`config.mk`:
```
export PLATFORM = ihp-sg13g2
export DESIGN_NAME = ddr4_bist_sequencer
export DESIGN_NICKNAME = d
export VERILOG_FILES = /design/src/rtl/ddr4_bist_sequencer.sv
export SDC_FILE = /design/constraint.sdc
export NUM_CORES = 1
export LEC_CHECK = 0
export BUFFER_PORTS_ARGS = -buffer_cell sg13g2_buf_2
export CORE_AREA = 24 24 427 430
export CTS_BUF_LIST = sg13g2_buf_4
export CTS_CLUSTER_DIAMETER = 100
export DETAILED_ROUTE_END_ITERATION = 8
export DIE_AREA = 0 0 451 454
export PLACE_DENSITY = 0.46
export SLEW_MARGIN = 5
export SYNTH_ARGS = -nofsm -noshare
export SYNTH_HDL_FRONTEND = slang
export SYNTH_SLANG_ARGS = --single-unit
```
`constraint.sdc`:
```
create_clock -name mem_clk -period 3.51 [get_ports mem_clk]
set_input_delay 0.702 -clock mem_clk [delete_from_list [all_inputs] [get_ports mem_clk]]
set_output_delay 0.702 -clock mem_clk [all_outputs]
set_load 0.05 [all_outputs]
```
`src/rtl/ddr4_bist_sequencer.sv`:
```
// DDR4 built-in self test sequencer: waits for EMIF calibration, writes an
// address-derived pattern over TEST_WORDS words, reads them back with a bounded
// number of reads in flight, and reports pass/fail, error count and first bad word.
module ddr4_bist_sequencer #(
    parameter int unsigned ADDR_W          = 25,
    parameter int unsigned DATA_W          = 576,
    parameter int unsigned TEST_WORDS      = 1024,
    parameter int unsigned MAX_OUTSTANDING = 16,
    parameter logic [31:0] SEED            = 32'hA5C3_0F96
) (
    input  logic                mem_clk,
    input  logic                reset,
    input  logic                start,
    input  logic                cal_success,
    input  logic                cal_fail,
    output logic [ADDR_W-1:0]   avm_address,
    output logic                avm_write,
    output logic                avm_read,
    output logic [DATA_W-1:0]   avm_writedata,
    output logic [DATA_W/8-1:0] avm_byteenable,
    output logic [6:0]          avm_burstcount,
    input  logic                avm_waitrequest,
    input  logic [DATA_W-1:0]   avm_readdata,
    input  logic                avm_readdatavalid,
    output logic                busy,
    output logic                done,
    output logic                pass,
    output logic [15:0]         err_count,
    output logic [ADDR_W-1:0]   first_err_addr
);

    localparam int unsigned OutW = $clog2(MAX_OUTSTANDING + 1);
    localparam logic [ADDR_W:0] LastIdx  = (ADDR_W + 1)'(TEST_WORDS - 1);
    localparam logic [ADDR_W:0] NumWords = (ADDR_W + 1)'(TEST_WORDS);
    localparam logic [OutW-1:0] MaxOut   = OutW'(MAX_OUTSTANDING);

    typedef enum logic [2:0] {
        StIdle, StWaitCal, StWrite, StRead, StDrain, StPass, StFail
    } state_e;

    state_e state_q, state_d;

    logic [ADDR_W-1:0] idx_q, idx_d;
    logic [ADDR_W:0]   ridx_q, ridx_d;
    logic [OutW-1:0]   out_q, out_d;
    logic [15:0]       err_q, err_d;
    logic [ADDR_W-1:0] first_q, first_d;
    logic              busy_q, busy_d;
    logic              done_q, done_d;
    logic              pass_q, pass_d;

    logic start_run, last_idx, rd_room, wr_accept, rd_accept, ret_valid, ret_dec;

    // 32-bit word {a zero-extended} ^ SEED, replicated across the data bus
    function automatic logic [DATA_W-1:0] pattern(input logic [ADDR_W:0] a);
        logic [31:0] w;
        w = 32'(a) ^ SEED;
        return {(DATA_W / 32){w}};
    endfunction

    assign start_run = start && (state_q == StIdle || state_q == StPass || state_q == StFail);
    assign last_idx  = ({1'b0, idx_q} == LastIdx);
    assign rd_room   = (out_q < MaxOut);
    assign wr_accept = (state_q == StWrite) && !avm_waitrequest;
    assign rd_accept = (state_q == StRead) && rd_room && !avm_waitrequest;
    // Returns are only meaningful while a read phase is active; stale ones are dropped
    assign ret_valid = avm_readdatavalid && (state_q == StRead || state_q == StDrain);
    assign ret_dec   = ret_valid && (out_q != '0);

    assign avm_address    = idx_q;
    assign avm_writedata  = (state_q == StWrite) ? pattern({1'b0, idx_q}) : '0;
    assign avm_byteenable = '1;
    assign avm_burstcount = 7'd1;
    assign busy           = busy_q;
    assign done           = done_q;
    assign pass           = pass_q;
    assign err_count      = err_q;
    assign first_err_addr = first_q;

    // State register
    always_ff @(posedge mem_clk or posedge reset) begin
        if (reset) begin
            state_q <= StIdle;
        end else begin
            state_q <= state_d;
        end
    end

    // Next state and command strobes
    always_comb begin
        state_d   = state_q;
        avm_write = 1'b0;
        avm_read  = 1'b0;
        unique case (state_q)
            StIdle, StPass, StFail: begin
                if (start) state_d = StWaitCal;
            end
            StWaitCal: begin
                if (cal_fail)         state_d = StFail;
                else if (cal_success) state_d = StWrite;
            end
            StWrite: begin
                avm_write = 1'b1;
                if (wr_accept && last_idx) state_d = StRead;
            end
            StRead: begin
                // Held high through a stall: outstanding can only fall meanwhile
                avm_read = rd_room;
                if (rd_accept && last_idx) state_d = StDrain;
            end
            StDrain: begin
                if (out_q == '0 && ridx_q == NumWords) begin
                    state_d = (err_q == 16'd0) ? StPass : StFail;
                end
            end
            default: state_d = StIdle;
        endcase
    end

    // Datapath: indices, outstanding counter, error capture and status
    always_comb begin
        idx_d   = idx_q;
        ridx_d  = ridx_q;
        out_d   = out_q;
        err_d   = err_q;
        first_d = first_q;
        busy_d  = busy_q;
        done_d  = done_q;
        pass_d  = pass_q;

        if (start_run) begin
            idx_d   = '0;
            ridx_d  = '0;
            out_d   = '0;
            err_d   = '0;
            first_d = '0;
            busy_d  = 1'b1;
            done_d  = 1'b0;
            pass_d  = 1'b0;
        end

        if (wr_accept || rd_accept) begin
            idx_d = last_idx ? '0 : idx_q + 1'b1;
        end

        if (ret_valid) begin
            ridx_d = ridx_q + 1'b1;
            if (avm_readdata != pattern(ridx_q)) begin
                if (err_q != 16'hFFFF) err_d = err_q + 16'd1;
                if (err_q == 16'd0)    first_d = ridx_q[ADDR_W-1:0];
            end
        end

        case ({rd_accept, ret_dec})
            2'b10:   out_d = out_q + OutW'(1);
            2'b01:   out_d = out_q - OutW'(1);
            default: out_d = out_q;
        endcase

        if (state_d != state_q && (state_d == StPass || state_d == StFail)) begin
            busy_d = 1'b0;
            done_d = 1'b1;
            pass_d = (state_d == StPass);
        end
    end

    // Datapath registers
    always_ff @(posedge mem_clk or posedge reset) begin
        if (reset) begin
            idx_q   <= '0;
            ridx_q  <= '0;
            out_q   <= '0;
            err_q   <= '0;
            first_q <= '0;
            busy_q  <= 1'b0;
            done_q  <= 1'b0;
            pass_q  <= 1'b0;
        end else begin
            idx_q   <= idx_d;
            ridx_q  <= ridx_d;
            out_q   <= out_d;
            err_q   <= err_d;
            first_q <= first_d;
            busy_q  <= busy_d;
            done_q  <= done_d;
            pass_q  <= pass_d;
        end
    end

endmodule

```
`ihp-sg13g2_excerpts/config.mk`:
```
# Some lines of ihp-sg13g2/config.mk
# The design's config.mk overrides what is set with ?=.
export DONT_USE_CELLS += \
sg13g2_lgcp_1 \
sg13g2_sighold \
sg13g2_slgcp_1 \
sg13g2_dfrbp_2
export IO_PLACER_V ?= Metal2
export IO_PLACER_H ?= Metal3
export CORE_MARGIN ?= 17.5
export PLACE_DENSITY ?= 0.65
export MIN_ROUTING_LAYER    ?= Metal2
export MAX_ROUTING_LAYER    ?= Metal5
```
`ihp-sg13g2_excerpts/tech.lef`:
```
# Some lines of ihp-sg13g2/lef/sg13g2_tech.lef
LAYER Metal1
  TYPE ROUTING ;
  DIRECTION HORIZONTAL ;
  PITCH 0.42 ;
  WIDTH 0.16 ;
END Metal1
LAYER Metal2
  TYPE ROUTING ;
  DIRECTION VERTICAL ;
  PITCH 0.48 ;
  WIDTH 0.20 ;
END Metal2
LAYER Metal3
  TYPE ROUTING ;
  DIRECTION HORIZONTAL ;
  PITCH 0.42 ;
  WIDTH 0.20 ;
END Metal3
LAYER Metal4
  TYPE ROUTING ;
  DIRECTION VERTICAL ;
  PITCH 0.48 ;
  WIDTH 0.20 ;
END Metal4
LAYER Metal5
  TYPE ROUTING ;
  DIRECTION HORIZONTAL ;
  PITCH 0.42 ;
  WIDTH 0.20 ;
END Metal5
# Some lines of ihp-sg13g2/lef/sg13g2_stdcell.lef
SITE CoreSite
  CLASS CORE ;
  SIZE 0.48 BY 3.78 ;
END CoreSite
```
`ihp-sg13g2_excerpts/setRC.tcl`:
```
# Some lines of ihp-sg13g2/setRC.tcl
# Resistance in kohm and capacitance in pF, per um of wire. Final timing uses extracted values instead.
set_layer_rc -layer Metal2 -resistance 2.53519E-03 -capacitance 1.69121E-04
set_layer_rc -layer Metal3 -resistance 1.54329E-03 -capacitance 1.82832E-04
set_layer_rc -layer Metal4 -resistance 6.31424E-04 -capacitance 1.66454E-04
set_layer_rc -layer Metal5 -resistance 6.84051E-04 -capacitance 8.57431E-05
set_wire_rc -signal -resistance 2.07259E-03 -capacitance 1.73072E-04
set_wire_rc -clock -resistance 2.48603E-03 -capacitance 1.44812E-04
```
`ihp-sg13g2_excerpts/cells.lib`:
```
/* Parts of the Liberty data used for synthesis and timing (excerpt, values as in the source).
   Cells: for some kinds of gate, the type with the most instances after synthesis of run 1. It also
   covers part of the worst setup path after layout of run 1. Delay tables are given for some arcs
   of that path, cut to the rows and columns near its slews and loads. Where several tables fit an
   arc's edges, the slowest sets its delay; tables that set no delay on this path are left out. The
   other tables are samples, cut to their first index points. Everything else is left out. */
/* ihp-sg13g2/lib/sg13g2_stdcell_typ_1p20V_25C.lib */
library (sg13g2_stdcell_typ_1p20V_25C) {
  delay_model : table_lookup;
  capacitive_load_unit (1,pf);
  leakage_power_unit : "1pW";
  time_unit : "1ns";
  voltage_unit : "1V";
  nom_temperature : 25;
  nom_voltage : 1.2;
  operating_conditions (sg13g2_stdcell_typ_1p20V_25C) {
    process : 1;
    temperature : 25;
    voltage : 1.2;
  }
  power_lut_template (POWER_7x7ds1) {
    variable_1 : input_transition_time;
    variable_2 : total_output_net_capacitance;
  }
  lu_table_template (TIMING_DELAY_7x7ds1) {
    variable_1 : input_net_transition;
    variable_2 : total_output_net_capacitance;
  }
  cell (sg13g2_buf_1) {
    area : 7.2576;
    cell_leakage_power : 110.317;
    pin (X) {
      direction : "output";
      function : "A";
      max_capacitance : 0.3;
      internal_power () {
        related_pin : "A";
        rise_power (POWER_7x7ds1) {
          index_1 ("0.0186, 0.0966, 0.174");
          index_2 ("0.001, 0.0234, 0.039");
          values ( \
            "0.00571442, 0.00612442, 0.00611389", \
            "0.00544305, 0.00577911, 0.00585591", \
            "0.00548104, 0.00572757, 0.00573619" \
          );
        }
      }
    }
    pin (A) {
      direction : "input";
      capacitance : 0.00226339;
    }
  }
  cell (sg13g2_buf_2) {
    area : 9.072;
    pin (X) {
      direction : "output";
      function : "A";
      max_capacitance : 0.6;
      timing () {
        related_pin : "A";
        timing_sense : positive_unate;
        timing_type : combinational;
        cell_fall (TIMING_DELAY_7x7ds1) {
          index_1 ("0.174, 0.3294");
          index_2 ("0.0468, 0.078");
          values ( \
            "0.185907, 0.221283", \
            "0.224317, 0.259635" \
          );
        }
      }
    }
    pin (A) {
      direction : "input";
      capacitance : 0.00261926;
    }
  }
  cell (sg13g2_dfrbpq_1) {
    area : 48.9888;
    pin (Q) {
      direction : "output";
      function : "IQ";
      max_capacitance : 0.3;
      timing () {
        related_pin : "CLK";
        timing_sense : non_unate;
        timing_type : rising_edge;
        cell_rise (TIMING_DELAY_7x7ds1) {
          index_1 ("0.0186, 0.0966, 0.174");
          index_2 ("0.039, 0.0648, 0.108");
          values ( \
            "0.264872, 0.336742, 0.456284", \
            "0.303134, 0.374646, 0.494267", \
            "0.328671, 0.400172, 0.519756" \
          );
        }
      }
    }
    pin (CLK) {
      direction : "input";
      capacitance : 0.00276968;
    }
    pin (D) {
      direction : "input";
      capacitance : 0.00141962;
    }
    pin (RESET_B) {
      direction : "input";
      capacitance : 0.00508666;
    }
    ff (IQ,IQN) {
      clear : "RESET_B'";
      clocked_on : "CLK";
      next_state : "D";
    }
  }
  cell (sg13g2_mux2_1) {
    area : 18.144;
    pin (X) {
      direction : "output";
      function : "(!S*A0)+(S*A1)";
      max_capacitance : 0.3;
      timing () {
        related_pin : "S";
        timing_sense : negative_unate;
        timing_type : combinational;
        when : "(A0 * !A1)";
        cell_rise (TIMING_DELAY_7x7ds1) {
          index_1 ("0.0186, 0.0966, 0.174, 0.3294");
          index_2 ("0.001, 0.0234");
          values ( \
            "0.115562, 0.184804", \
            "0.148863, 0.218209", \
            "0.169573, 0.238893", \
            "0.198968, 0.268352" \
          );
        }
      }
    }
    pin (A0) {
      direction : "input";
      capacitance : 0.00278055;
    }
    pin (A1) {
      direction : "input";
      capacitance : 0.00288461;
    }
    pin (S) {
      direction : "input";
      capacitance : 0.00505031;
    }
  }
  cell (sg13g2_nand4_1) {
    area : 10.8864;
    pin (Y) {
      direction : "output";
      function : "!(A*B*C*D)";
      max_capacitance : 0.3;
      timing () {
        related_pin : "C";
        timing_sense : negative_unate;
        timing_type : combinational;
        cell_fall (TIMING_DELAY_7x7ds1) {
          index_1 ("0.0966, 0.174");
          index_2 ("0.001, 0.0234, 0.039");
          values ( \
            "0.10484, 0.287102, 0.410026", \
            "0.122763, 0.31317, 0.436788" \
          );
        }
      }
    }
    pin (A) {
      direction : "input";
      capacitance : 0.00287103;
    }
    pin (B) {
      direction : "input";
      capacitance : 0.00301034;
    }
    pin (C) {
      direction : "input";
      capacitance : 0.00302907;
    }
    pin (D) {
      direction : "input";
      capacitance : 0.00299934;
    }
  }
  cell (sg13g2_nor2_1) {
    area : 7.2576;
    cell_leakage_power : 82.9235;
    pin (Y) {
      direction : "output";
      function : "!(A+B)";
      max_capacitance : 0.3;
      timing () {
        related_pin : "A";
        timing_sense : negative_unate;
        timing_type : combinational;
        cell_fall (TIMING_DELAY_7x7ds1) {
          index_1 ("0.174, 0.3294");
          index_2 ("0.039, 0.0648, 0.108");
          values ( \
            "0.202051, 0.265063, 0.362905", \
            "0.267323, 0.343777, 0.45335" \
          );
        }
      }
    }
    pin (A) {
      direction : "input";
      capacitance : 0.00304068;
    }
    pin (B) {
      direction : "input";
      capacitance : 0.00291906;
    }
  }
  cell (sg13g2_o21ai_1) {
    area : 9.072;
    cell_leakage_power : 126.64;
    pin (Y) {
      direction : "output";
      function : "!((A1+A2)*B1)";
      max_capacitance : 0.3;
      timing () {
        related_pin : "A2";
        timing_sense : negative_unate;
        timing_type : combinational;
        cell_rise (TIMING_DELAY_7x7ds1) {
          index_1 ("0.0186, 0.0966, 0.174");
          index_2 ("0.0234, 0.039");
          values ( \
            "0.216364, 0.323736", \
            "0.251992, 0.359716", \
            "0.286795, 0.394957" \
          );
        }
      }
      internal_power () {
        related_pin : "B1";
        rise_power (POWER_7x7ds1) {
          index_1 ("0.0186, 0.0966, 0.174");
          index_2 ("0.001, 0.0234, 0.039");
          values ( \
            "0.00172614, 0.00224959, 0.00224182", \
            "0.00156982, 0.00200902, 0.00204874", \
            "0.00172095, 0.00186158, 0.00200056" \
          );
        }
      }
    }
    pin (A1) {
      direction : "input";
      capacitance : 0.00337155;
    }
    pin (A2) {
      direction : "input";
      capacitance : 0.0033406;
    }
    pin (B1) {
      direction : "input";
      capacitance : 0.00320963;
    }
  }
  cell (sg13g2_or4_1) {
    area : 14.5152;
    pin (X) {
      direction : "output";
      function : "(A+B+C+D)";
      max_capacitance : 0.3;
      timing () {
        related_pin : "B";
        timing_sense : positive_unate;
        timing_type : combinational;
        cell_fall (TIMING_DELAY_7x7ds1) {
          index_1 ("0.0186, 0.0966, 0.174, 0.3294");
          index_2 ("0.001, 0.0234");
          values ( \
            "0.181325, 0.268258", \
            "0.207851, 0.294941", \
            "0.227657, 0.315357", \
            "0.258387, 0.349032" \
          );
        }
      }
    }
    pin (A) {
      direction : "input";
      capacitance : 0.00258785;
    }
    pin (B) {
      direction : "input";
      capacitance : 0.00249715;
    }
    pin (C) {
      direction : "input";
      capacitance : 0.00246439;
    }
    pin (D) {
      direction : "input";
      capacitance : 0.00238229;
    }
  }
}
```
* Cells and area after synthesis of run 1, for the excerpt's cell types
** Cells by type
- buf_1 :: count 698, area of all instances 5065.8 um2
- o21ai_1 :: count 127, area of all instances 1152.1 um2
- nor2_1 :: count 119, area of all instances 863.7 um2
- dfrbpq_1 :: count 103, area of all instances 5045.8 um2
- nand4_1 :: count 85, area of all instances 925.3 um2
- buf_2 :: count 68, area of all instances 616.9 um2
- mux2_1 :: count 37, area of all instances 671.3 um2
- or4_1 :: count 14, area of all instances 203.2 um2
- types not in the excerpt (25) :: count 884, area of all instances 9410.6 um2
- all cells :: count 2135, area of all instances 23954.8 um2

* Slew, load and delay along the final worst setup path of run 1
With extracted wires. A load is pins plus wire; the timer also models wire resistance, so a delay can differ from the table's value at that load.
** Launch
- Path type :: register to register
- Launch clock arrival :: 0.3411 ns
** Arc by arc
- dfrbpq_1 :: arc CLK -> Q, transitions rise -> rise, input wire delay 0.0000 ns, input transition 0.0599 ns, fanout 5, load 0.0678 pF, cell delay 0.3641 ns
- buf_1 :: arc A -> X, transitions rise -> rise, input wire delay 0.0020 ns, input transition 0.2778 ns, fanout 8, load 0.0668 pF, cell delay 0.3108 ns
- nand2b_1 :: arc A_N -> Y, transitions rise -> rise, input wire delay 0.0028 ns, input transition 0.2764 ns, fanout 1, load 0.0368 pF, cell delay 0.2307 ns
- nand4_1 :: arc C -> Y, transitions rise -> fall, input wire delay 0.0021 ns, input transition 0.1606 ns, fanout 1, load 0.0175 pF, cell delay 0.2588 ns
- nor4_1 :: arc C -> Y, transitions fall -> rise, input wire delay 0.0004 ns, input transition 0.2301 ns, fanout 1, load 0.0082 pF, cell delay 0.2393 ns
- nand4_1 :: arc D -> Y, transitions rise -> fall, input wire delay 0.0001 ns, input transition 0.2127 ns, fanout 1, load 0.0043 pF, cell delay 0.1607 ns
- or4_1 :: arc B -> X, transitions fall -> fall, input wire delay 0.0000 ns, input transition 0.1390 ns, fanout 1, load 0.0197 pF, cell delay 0.2912 ns
- or4_1 :: arc B -> X, transitions fall -> fall, input wire delay 0.0006 ns, input transition 0.0991 ns, fanout 1, load 0.0170 pF, cell delay 0.2704 ns
- o21ai_1 :: arc A2 -> Y, transitions fall -> rise, input wire delay 0.0005 ns, input transition 0.0888 ns, fanout 2, load 0.0253 pF, cell delay 0.2609 ns
- nor2_1 :: arc A -> Y, transitions rise -> fall, input wire delay 0.0013 ns, input transition 0.2855 ns, fanout 8, load 0.0498 pF, cell delay 0.2787 ns
- buf_2 :: arc A -> X, transitions fall -> fall, input wire delay 0.0002 ns, input transition 0.2084 ns, fanout 8, load 0.0707 pF, cell delay 0.2196 ns
- mux2_1 :: arc S -> X, transitions fall -> rise, input wire delay 0.0038 ns, input transition 0.1183 ns, fanout 1, load 0.0025 pF, cell delay 0.1594 ns
** End of the path
- Arrival :: 3.3993 ns
- Required time :: 3.7273 ns
- Path slack :: 0.3280 ns

==> results of run 1 <==
==> synthesized netlist by cell type <==
cell        n  area (sq um)
mux2_1     37         671.3
nor2_2      1         10.89
xnor2_1    81          1176
or4_1      14         203.2
a21oi_1    49         444.5
and3_1      2         25.40
and2_1     62         562.5
nand2b_1   44         399.2
buf_1     698          5066
o21ai_1   127          1152
nand3b_1    8         101.6
inv_1      52         283.0
dfrbpq_1  103          5046
nor3_1     24         217.7
tielo       1         7.258
and4_1     21         304.8
xor2_1     98          1422
buf_4      14         203.2
a221oi_1   11         159.7
nand2_1    81         587.9
or2_1      23         208.7
a21o_1     10         127.0
tiehi       1         7.258
a22oi_1    67         726.9
buf_2      68         616.9
or3_1      26         330.2
nor3_2      1         16.33
nor2_1    119         863.7
nor4_1     68         740.3
nand3_1    83         753.0
nand4_1    85         925.3
buf_8       6         141.5
nor2b_1    50         453.6
==> area by class of cell <==
cell class | instances | area [sq um] | area share, %
Antenna cell | 5 | 27.22 | 0.08655
Clock buffer | 17 | 246.8 | 0.7847
Clock inverter | 9 | 48.99 | 0.1558
Inverter | 52 | 283.0 | 0.9001
Multi-Input combinational cell | 1192 | 12600 | 40.06
Sequential cell | 103 | 5046 | 16.05
Tie cell | 151 | 1096 | 3.485
Timing Repair Buffer | 1367 | 12100 | 38.48
==> routing by layer <==
metal	track usage [%]	routed length, um	vias up
Metal1	-	-	7975
Metal4	0.2900	5153	38
Metal2	22.30	79650	8154
Metal3	15.56	72040	555
Metal5	0.1987	843	-
==> state kept, by name (all words and copies together), names as in the netlist <==
name	flops
err_count	16
done	1
avm_address	25
ridx_q	26
busy	1
out_q	5
state_q	3
pass	1
first_err_addr	25
==> tightest hold or removal path, stage by stage (launching register included) <==
cell and delay, ns:
dfrbpq_1 0.19, inv_1 0.03, a21oi_1 0.05
==> logic make-up (layout without fill, tap and decap cells) <==
logic type	count (synthesis)	after routing	share of synthesized area (%)
AO/OA/AOI/OAI	264	264	10.90
other	2	156	0.06059
flip-flops	103	103	21.06
multiplexers	37	37	2.802
XOR/XNOR	179	179	10.85
AND/OR/NAND/NOR	712	712	27.99
buffers and inverters	838	1445	26.34
==> what timing repair did <==
item,in CTS,in global routing
setup buffers,0,0
endpoints found under the setup margin,0,18
gates resized for setup,0,1
==> how the worst min path moves through the flow <==
| stage | from | endpoint | slack, ns | cells after the start |
|---|---|---|---|---|
| after global routing | out_q[3] | out_q[3] | 0.33 | 1 |
| after CTS | out_q[3] | out_q[4] | 0.30 | 2 |
| final | busy | busy | 0.30 | 2 |
| after detailed placement | out_q[3] | out_q[3] | 0.29 | 1 |
| after floorplan | out_q[3] | out_q[3] | 0.27 | 1 |
| after global placement | out_q[3] | out_q[3] | 0.28 | 1 |
==> through the flow <==
stage / setup slack [ns] / area (sq um) / hold slack, ns / total power, W
floorplan: 0.8231 / 25040 / 0.2681 / 0.002530
global placement: 0.02892 / 31110 / 0.2845 / 0.002990
detailed placement: 0.03127 / 31110 / 0.2896 / 0.002995
CTS: 0.1600 / 31410 / 0.3050 / 0.003508
global route: 0.1000 / 31440 / 0.3283 / 0.003657
finish: 0.3280 / 31450 / 0.3020 / 0.003491
==> report_power, final <==
group / switching [W] / internal (W) / total, W
clock: 0.000319 / 0.000186 / 0.000512
combinational: 0.000738 / 0.000432 / 0.00117
sequential: 0.000114 / 0.00169 / 0.00181
==> impl_metrics.py, run 1 <==
metrics = {
    "synthesis": {
        "synth_seq_area_share_pct": 21.06,
        "synthCells": 2135,
        "synth.avg_cell_area_sq_um": 11.22,
        "yosys_warnings": 1,
        "syn-cell-area_sq_um": 23960,
        "synth_cell_types": 33,
        "synth_seq_cells": 103,
    },
    "grt": {
        "antenna_found_initial": 15,
        "grt_usage_pct": 9.444,
        "grt_pass1_vias": 16776,
        "grt_max_degree": 17,
        "grt_pass1_wl_um": 195800,
        "grt_overflow_total": 0,
    },
    "worst_setup_path": {
        "arrival_ns": 3.40,
        "critPathLaunch": "ridx_q[20]",
        "slowest_delay_ns": 0.36,
        "critical_path_class": "flip-flop to flip-flop",
        "path_buf_inv": 2,
        "reg2reg_slack_ns": 0.33,
        "cp.required_ns": 3.73,
        "cp_top_family": "simple AND/OR/NAND/NOR gates",
        "r2r_cells": 11,
        "crit_slowest_cell": "dfrbpq_1",
        "crit_path_max_fanout": 8,
        "cp-end-kind": "flip-flop",
        "rr_endpoint": "first_err_addr[5]",
        "endpoint": "first_err_addr[5]",
        "start_kind": "flip-flop",
        "cp.depth": 11,
        "worstPathCellList": "buf_1 -> nand2b_1 -> nand4_1 -> nor4_1 -> nand4_1 -> or4_1 -> or4_1 -> o21ai_1 -> nor2_1 -> buf_2 -> mux2_1",
        "worstReg2RegStart": "ridx_q[20]",
    },
    "floorplan": {
        "ios": 1309,
        "row_count": 106,
        "die_area_sq_um": 204800,
        "die_w_um": 451,
        "start_util_pct": 14.85,
        "die_height_um": 454,
        "taps": 0,
        "core_sq_um": 161400,
    },
    "sta": {
        "drv_fanout": 1,
        "fin_crit_ns": 3.182,
        "rsz0062_at_grt": "false",
        "hold_viol": 0,
        "timing.fmax_ghz": 0.3143,
        "finClkSkew_ns": 0.03070,
        "finalSetupViolations": 0,
        "tightest_slew_ns": 0.5529,
        "finalMaxSlewViolations": 0,
        "fin_setup_tns_ns": 0,
        "slew_headroom_pct": 77.95,
        "fin_crit_sh_pct": 90.66,
    },
    "drt": {
        "wl_per_cell_um": 54.45,
        "drtPass1Iterations": 5,
        "ant_nets": 0,
        "initialDrtViolationCount": 1199,
        "vias": 16722,
        "remaining_drc_errors": 0,
        "viasPerCell": 5.774,
        "wl_um": 157700,
    },
    "cts": {
        "clkSinkCount": 103,
        "cts_made_buffers": 17,
        "cts_root_buffer": "buf_4",
        "tritoncts": "built",
        "cts_buffer_depth": 2,
        "clock_latency_ns": 0.36,
        "clkSlewWorstSetupHoldPaths_ns": 0.06,
        "ctsHoldBuffers": 0,
        "htreeDepth": 4,
    },
    "place": {
        "dpl.cell_count": 2865,
        "dpl.hpwl_um": 143600,
        "gp_congestion": 0.6557,
        "portBuffers": 1157,
    },
    "worst_hold_path": {
        "hold_path.class": "flip-flop to flip-flop",
    },
    "cells_and_area": {
        "final_cell_mix": "buf_2 (1,181), buf_1 (181), o21ai_1 (127), nor2_1 (119), dfrbpq_1 (103)",
        "area_delta_synth_final_pct": 31.26,
        "layout_commonest_cell": "buf_2",
        "fin_nets": 3467,
        "final_util_pct": 19.49,
        "instances_no_fill": 2896,
        "n_fill_cell": 11925,
        "drive_gt1_share_pct": 41.72,
    },
    "power_and_ir_drop": {
        "p_per_area_nw_per_um2": 111.0,
        "p_leak_nw": 8222,
        "ir_worst_vdd_mv": 7.476,
    },
    "status": {
        "status": "finished with violations",
        "violations": "fanout limit",
    },
    "run": {
        "maxCapViolations": 0,
    },
}
No activity file was read; power rests on OpenSTA's default activity.
==> inputs of run 2 (changes only) <==
==> constraint.sdc (replaced) <==
create_clock -name mem_clk -period 3.51 [get_ports mem_clk]
set_input_delay 0.702 -clock mem_clk [delete_from_list [all_inputs] [get_ports mem_clk]]
set_output_delay 0.702 -clock mem_clk [all_outputs]
set_load 0.1 [all_outputs]
==> run 2 against run 1 <==
Net effect: the run still ends with fanout limit unresolved; flip-flop and latch count did not move; sequential power barely moved; combinational power rose by 22%; utilization rose by 2.5 points; setup slack got worse by 0.24 ns; sequential share of layout area fell by 1.8 points; critical path type unchanged; largest power group unchanged.
==> impl_metrics.py, run 2 (same netlist as run 1, synthesis figures left out) <==
metrics = {
    "cts": {
        "clock_latency_ns": 0.35,
        "cts_resized": 0,
        "cts_root_buffer": "buf_4",
        "tritoncts": "built",
        "cts_buffer_depth": 2,
        "htreeDepth": 4,
        "clkSlewWorstSetupHoldPaths_ns": 0.06,
        "cts_made_buffers": 17,
        "ctsHoldBuffers": 0,
        "cts_setup_buffers": 0,
        "clkSinkCount": 103,
    },
    "grt": {
        "metal2_usage_pct": 22.94,
        "grt_usage_pct": 9.698,
        "grt_max_degree": 17,
        "metal3_usage_pct": 15.93,
        "grt_overflow_total": 0,
        "gr-usage-metal4_pct": 0.3685,
        "grt_pass1_wl_um": 200500,
        "antenna_found_initial": 17,
        "grt_pass1_vias": 17026,
        "grt-busiest-layer": "Metal2",
    },
    "floorplan": {
        "core_sq_um": 161400,
        "taps": 0,
        "die_height_um": 454,
        "row_count": 106,
        "ios": 1309,
        "die_area_sq_um": 204800,
        "die_w_um": 451,
        "start_util_pct": 14.85,
    },
    "sta": {
        "tightest_slew_ns": 0.6923,
        "layout_setup_ws_ns": 0.08684,
        "rsz0062_at_grt": "false",
        "finClkSkew_ns": 0.01300,
        "fin_crit_sh_pct": 97.53,
        "slew_headroom_pct": 72.39,
        "drv_fanout": 1,
        "fin_setup_tns_ns": 0,
        "timing.fmax_ghz": 0.2921,
        "finalMaxSlewViolations": 0,
        "finalSetupViolations": 0,
        "fin_crit_ns": 3.423,
        "hold_viol": 0,
    },
    "place": {
        "portBuffers": 1157,
        "dpl.cell_count": 2863,
        "dp_worst_setup_slack_ns": 0.2186,
        "gp_congestion": 0.6591,
        "dpl.hpwl_um": 146300,
    },
    "cells_and_area": {
        "n_fill_cell": 11642,
        "layout_commonest_cell": "buf_2",
        "area_delta_synth_final_pct": 47.92,
        "fin_nets": 3465,
        "drive_gt1_share_pct": 42.09,
        "instances_no_fill": 2898,
        "final_cell_mix": "buf_2 (1,077), buf_1 (168), o21ai_1 (127), nor2_1 (119), buf_16 (108)",
        "largest_reg_flops": 26,
        "final_util_pct": 21.96,
        "top_register": "ridx_q",
    },
    "power_and_ir_drop": {
        "ir_worst_vdd_mv": 2.081,
        "p_per_area_nw_per_um2": 105.3,
        "p_leak_nw": 8124,
    },
    "worst_setup_path": {
        "start_kind": "flip-flop",
        "arrival_ns": 3.65,
        "cp-end-kind": "flip-flop",
        "crit_slowest_cell": "nor4_1",
        "worstPathCellList": "buf_2 -> buf_1 -> mux2_1 -> nor4_1 -> nand4_1 -> or4_1 -> or4_1 -> o21ai_1 -> nor2_1 -> buf_1 -> mux2_1",
        "path_buf_inv": 3,
        "crit_path_max_fanout": 7,
        "cp_top_family": "simple AND/OR/NAND/NOR gates",
        "cp.required_ns": 3.73,
        "critical_path_class": "flip-flop to flip-flop",
        "slowest_delay_ns": 0.59,
    },
    "drt": {
        "wl_um": 160800,
        "ant_nets": 0,
        "drt-metal2-wl_um": 81990,
        "vias": 16893,
        "remaining_drc_errors": 0,
        "dr_wl_metal3_um": 73630,
        "wl_per_cell_um": 55.48,
        "routed-wl-metal4_um": 4620,
        "initialDrtViolationCount": 1141,
        "drtPass1Iterations": 5,
        "viasPerCell": 5.829,
    },
    "worst_hold_path": {
        "hold_path.class": "flip-flop to flip-flop",
    },
    "status": {
        "violations": "fanout limit",
        "status": "finished with violations",
    },
    "run": {
        "maxCapViolations": 0,
    },
}
==> run 2: cell count changes in the layout (fill, tap and decap cells not counted), sizes merged <==
cell / delta
antennanp: +4
buf: -2
==> run 2: power breakdown <==
| part | internal [W] | total [W] | switching [W] |
|---|---|---|---|
| clock network | 0.000186 | 0.000506 | 0.000313 |
| logic | 0.000430 | 0.00143 | 0.000995 |
| registers | 0.00170 | 0.00180 | 0.000106 |
==> run 2: routing by layer <==
metal	up-vias	share of wire [%]
Metal1	7965	-
Metal2	8357	51
Metal3	537	46
Metal4	34	2.9
Metal5	-	0.34
==> run 2: metrics by stage <==
| stage | power [W] | hold WS (ns) | cell area [sq um] |
|---|---|---|---|
| after global placement | 0.003235 | 0.2840 | 35090 |
| after global routing | 0.003905 | 0.3164 | 35440 |
| after CTS | 0.003742 | 0.3057 | 35390 |
| after detailed placement | 0.003239 | 0.2831 | 35090 |
| after floorplan | 0.002787 | 0.2681 | 25040 |
| final | 0.003733 | 0.2980 | 35440 |
==> run 2: final cells by class <==
type	count	area, sq um	area share (%)
Clock buffer	17	246.8	0.6963
Inverter	52	283.0	0.7987
Sequential cell	103	5046	14.24
Clock inverter	9	48.99	0.1382
Multi-Input combinational cell	1192	12590	35.52
Antenna cell	9	48.99	0.1382
Timing Repair Buffer	1365	16080	45.38
Tie cell	151	1096	3.093
==> run 2: worst paths after layout <==
path	end	from	slack [ns]	cells past startpoint
setup / recovery	first_err_addr[1]	ridx_q[1]	0.09	11
hold / removal	out_q[3]	out_q[3]	0.30	1
setup reg to reg	first_err_addr[1]	ridx_q[1]	0.09	11
hold reg to reg	out_q[3]	out_q[3]	0.30	1
max in group asynchronous	ridx_q[11]	reset	1.96	5
min in group asynchronous	ridx_q[4]	reset	0.90	3
==> run 2: worst reg2reg max path, stage by stage (launching register included) <==
cell	delay [ns]
dfrbpq_1	0.37
buf_2	0.21
buf_1	0.24
mux2_1	0.24
nor4_1	0.59
nand4_1	0.22
or4_1	0.32
or4_1	0.27
o21ai_1	0.21
nor2_1	0.21
buf_1	0.23
mux2_1	0.18
==> inputs of run 3 (changes only) <==
Settings changed: RECOVER_POWER from default to 50.
==> run 3 against run 2 <==
Net effect: the flow still finishes with violations (fanout limit); global-route usage stayed put; final cell count hardly changed; total power is 0.40% lower; sequential share of layout area is 0.20 points higher; critical path depth stayed put; sequential power hardly changed; clock skew is 0.0013 ns lower; final area is 1.4% lower; via count hardly changed; critical endpoint unchanged; largest power group unchanged; highest routed layer unchanged.
==> impl_metrics.py, run 3 (same netlist as run 1, synthesis figures left out) <==
metrics = {
    "status": {
        "status": "finished with violations",
        "violations": "fanout limit",
    },
    "worst_hold_path": {
        "hold_path.class": "flip-flop to flip-flop",
    },
    "worst_setup_path": {
        "cp-end-kind": "flip-flop",
        "r2r_cells": 11,
        "critical_path_class": "flip-flop to flip-flop",
        "crit_path_max_fanout": 7,
        "rr_endpoint": "first_err_addr[1]",
        "cp.required_ns": 3.73,
        "worstReg2RegStart": "ridx_q[1]",
        "start_kind": "flip-flop",
        "endpoint": "first_err_addr[1]",
        "critPathLaunch": "ridx_q[1]",
        "arrival_ns": 3.65,
        "reg2reg_slack_ns": 0.08,
    },
    "drt": {
        "remaining_drc_errors": 0,
        "wl_per_cell_um": 55.34,
        "viasPerCell": 5.827,
        "vias": 16892,
        "wl_um": 160400,
        "initialDrtViolationCount": 1158,
        "ant_nets": 0,
        "drtPass1Iterations": 5,
    },
    "run": {
        "maxCapViolations": 0,
    },
    "cts": {
        "tritoncts": "built",
        "cts_buffer_depth": 2,
        "cts_root_buffer": "buf_4",
        "cts_setup_buffers": 0,
        "htreeDepth": 4,
        "ctsHoldBuffers": 0,
        "clkSlewWorstSetupHoldPaths_ns": 0.06,
        "clock_latency_ns": 0.35,
        "clkSinkCount": 103,
        "cts_made_buffers": 17,
        "cts_resized": 0,
    },
    "floorplan": {
        "die_area_sq_um": 204800,
        "die_w_um": 451,
        "taps": 0,
        "start_util_pct": 14.85,
        "ios": 1309,
        "core_sq_um": 161400,
        "die_height_um": 454,
        "row_count": 106,
    },
    "place": {
        "gp_congestion": 0.6591,
        "dp_worst_setup_slack_ns": 0.2186,
        "portBuffers": 1157,
        "dpl.hpwl_um": 146300,
        "place_area_sq_um": 35090,
    },
    "sta": {
        "finalMaxSlewViolations": 0,
        "layout_setup_ws_ns": 0.07575,
        "tightest_slew_ns": 0.7095,
        "fin_crit_ns": 3.434,
        "fin_crit_sh_pct": 97.84,
        "drv_fanout": 1,
        "hold_viol": 0,
        "finClkSkew_ns": 0.01169,
        "timing.fmax_ghz": 0.2912,
        "finalSetupViolations": 0,
        "fin_setup_tns_ns": 0,
        "slew_headroom_pct": 71.70,
        "rsz0062_at_grt": "false",
    },
    "grt": {
        "antenna_found_initial": 17,
        "grt_overflow_total": 0,
        "grt_pass1_wl_um": 200500,
        "grt_pass1_vias": 17026,
        "grt_usage_pct": 9.698,
        "grt_max_degree": 17,
    },
    "cells_and_area": {
        "final_cell_mix": "buf_2 (846), buf_1 (401), o21ai_1 (127), nor2_1 (119), buf_16 (106)",
        "largest_reg_flops": 26,
        "multi_input_area_sq_um": 12580,
        "top_register": "ridx_q",
        "fin_nets": 3465,
        "area_delta_synth_final_pct": 45.84,
        "n_fill_cell": 11783,
        "layout_commonest_cell": "buf_2",
        "final_util_pct": 21.65,
        "drive_gt1_share_pct": 33.99,
        "seqCellArea_sq_um": 5046,
        "stdcell_area_sq_um": 34940,
    },
    "power_and_ir_drop": {
        "p_leak_nw": 8117,
        "p_per_area_nw_per_um2": 106.4,
        "ir_worst_vdd_mv": 1.609,
    },
}
## run 3: changes by cell type in the layout (fill, tap and decap cells not counted), sizes merged
cell / previous run / this run
antennanp: 9 / 10
## run 3: critical path, cell delays in order, from the launching register on
cell	delay [ns]
dfrbpq_1	0.36
buf_2	0.20
buf_1	0.24
mux2_1	0.24
nor4_1	0.60
nand4_1	0.22
or4_1	0.33
or4_1	0.27
o21ai_1	0.22
nor2_1	0.22
buf_1	0.23
mux2_1	0.18
## run 3: area by class of cell
class | instances | area share (%)
repair buffers | 1365 | 44.61
multi-input cells | 1192 | 36.00
flip-flops and latches | 103 | 14.44
tie cells | 151 | 3.137
inverters | 52 | 0.8101
clock buffers | 17 | 0.7062
diodes | 10 | 0.1558
clock inverters | 9 | 0.1402
## run 3: worst min path at each step
stage | start | end | slack (ns) | cells past startpoint
final | out_q[3] | out_q[3] | 0.30 | 1
after detailed placement | out_q[3] | out_q[3] | 0.28 | 1
after CTS | out_q[3] | out_q[3] | 0.31 | 1
after floorplan | out_q[3] | out_q[3] | 0.27 | 1
after global routing | out_q[3] | out_q[3] | 0.32 | 1
after global placement | out_q[3] | out_q[3] | 0.28 | 1
## run 3: layer usage
metal   global-route usage [%]  wire [um]  vias to the layer above
Metal1                       -          -                     7968
Metal2                   22.94      81660                     8353
Metal3                   15.93      73340                      537
Metal4                  0.3685       4898                       34
Metal5                  0.1639        540                        -
## run 3: stage by stage
step	cells	total power (W)	hold slack, ns
2_1_floorplan	2284	0.002787	0.2681
3_3_place_gp	2863	0.003235	0.2840
3_5_place_dp	2863	0.003239	0.2831
4_1_cts	2889	0.003742	0.3057
5_1_grt	2898	0.003889	0.3164
6_report	2899	0.003718	0.2968
## run 3: where the power goes
part / total, W / switching [W] / internal, W
clock network: 0.000505 / 0.000312 / 0.000186
registers: 0.00180 / 0.000105 / 0.00170
logic: 0.00141 / 0.000995 / 0.000417
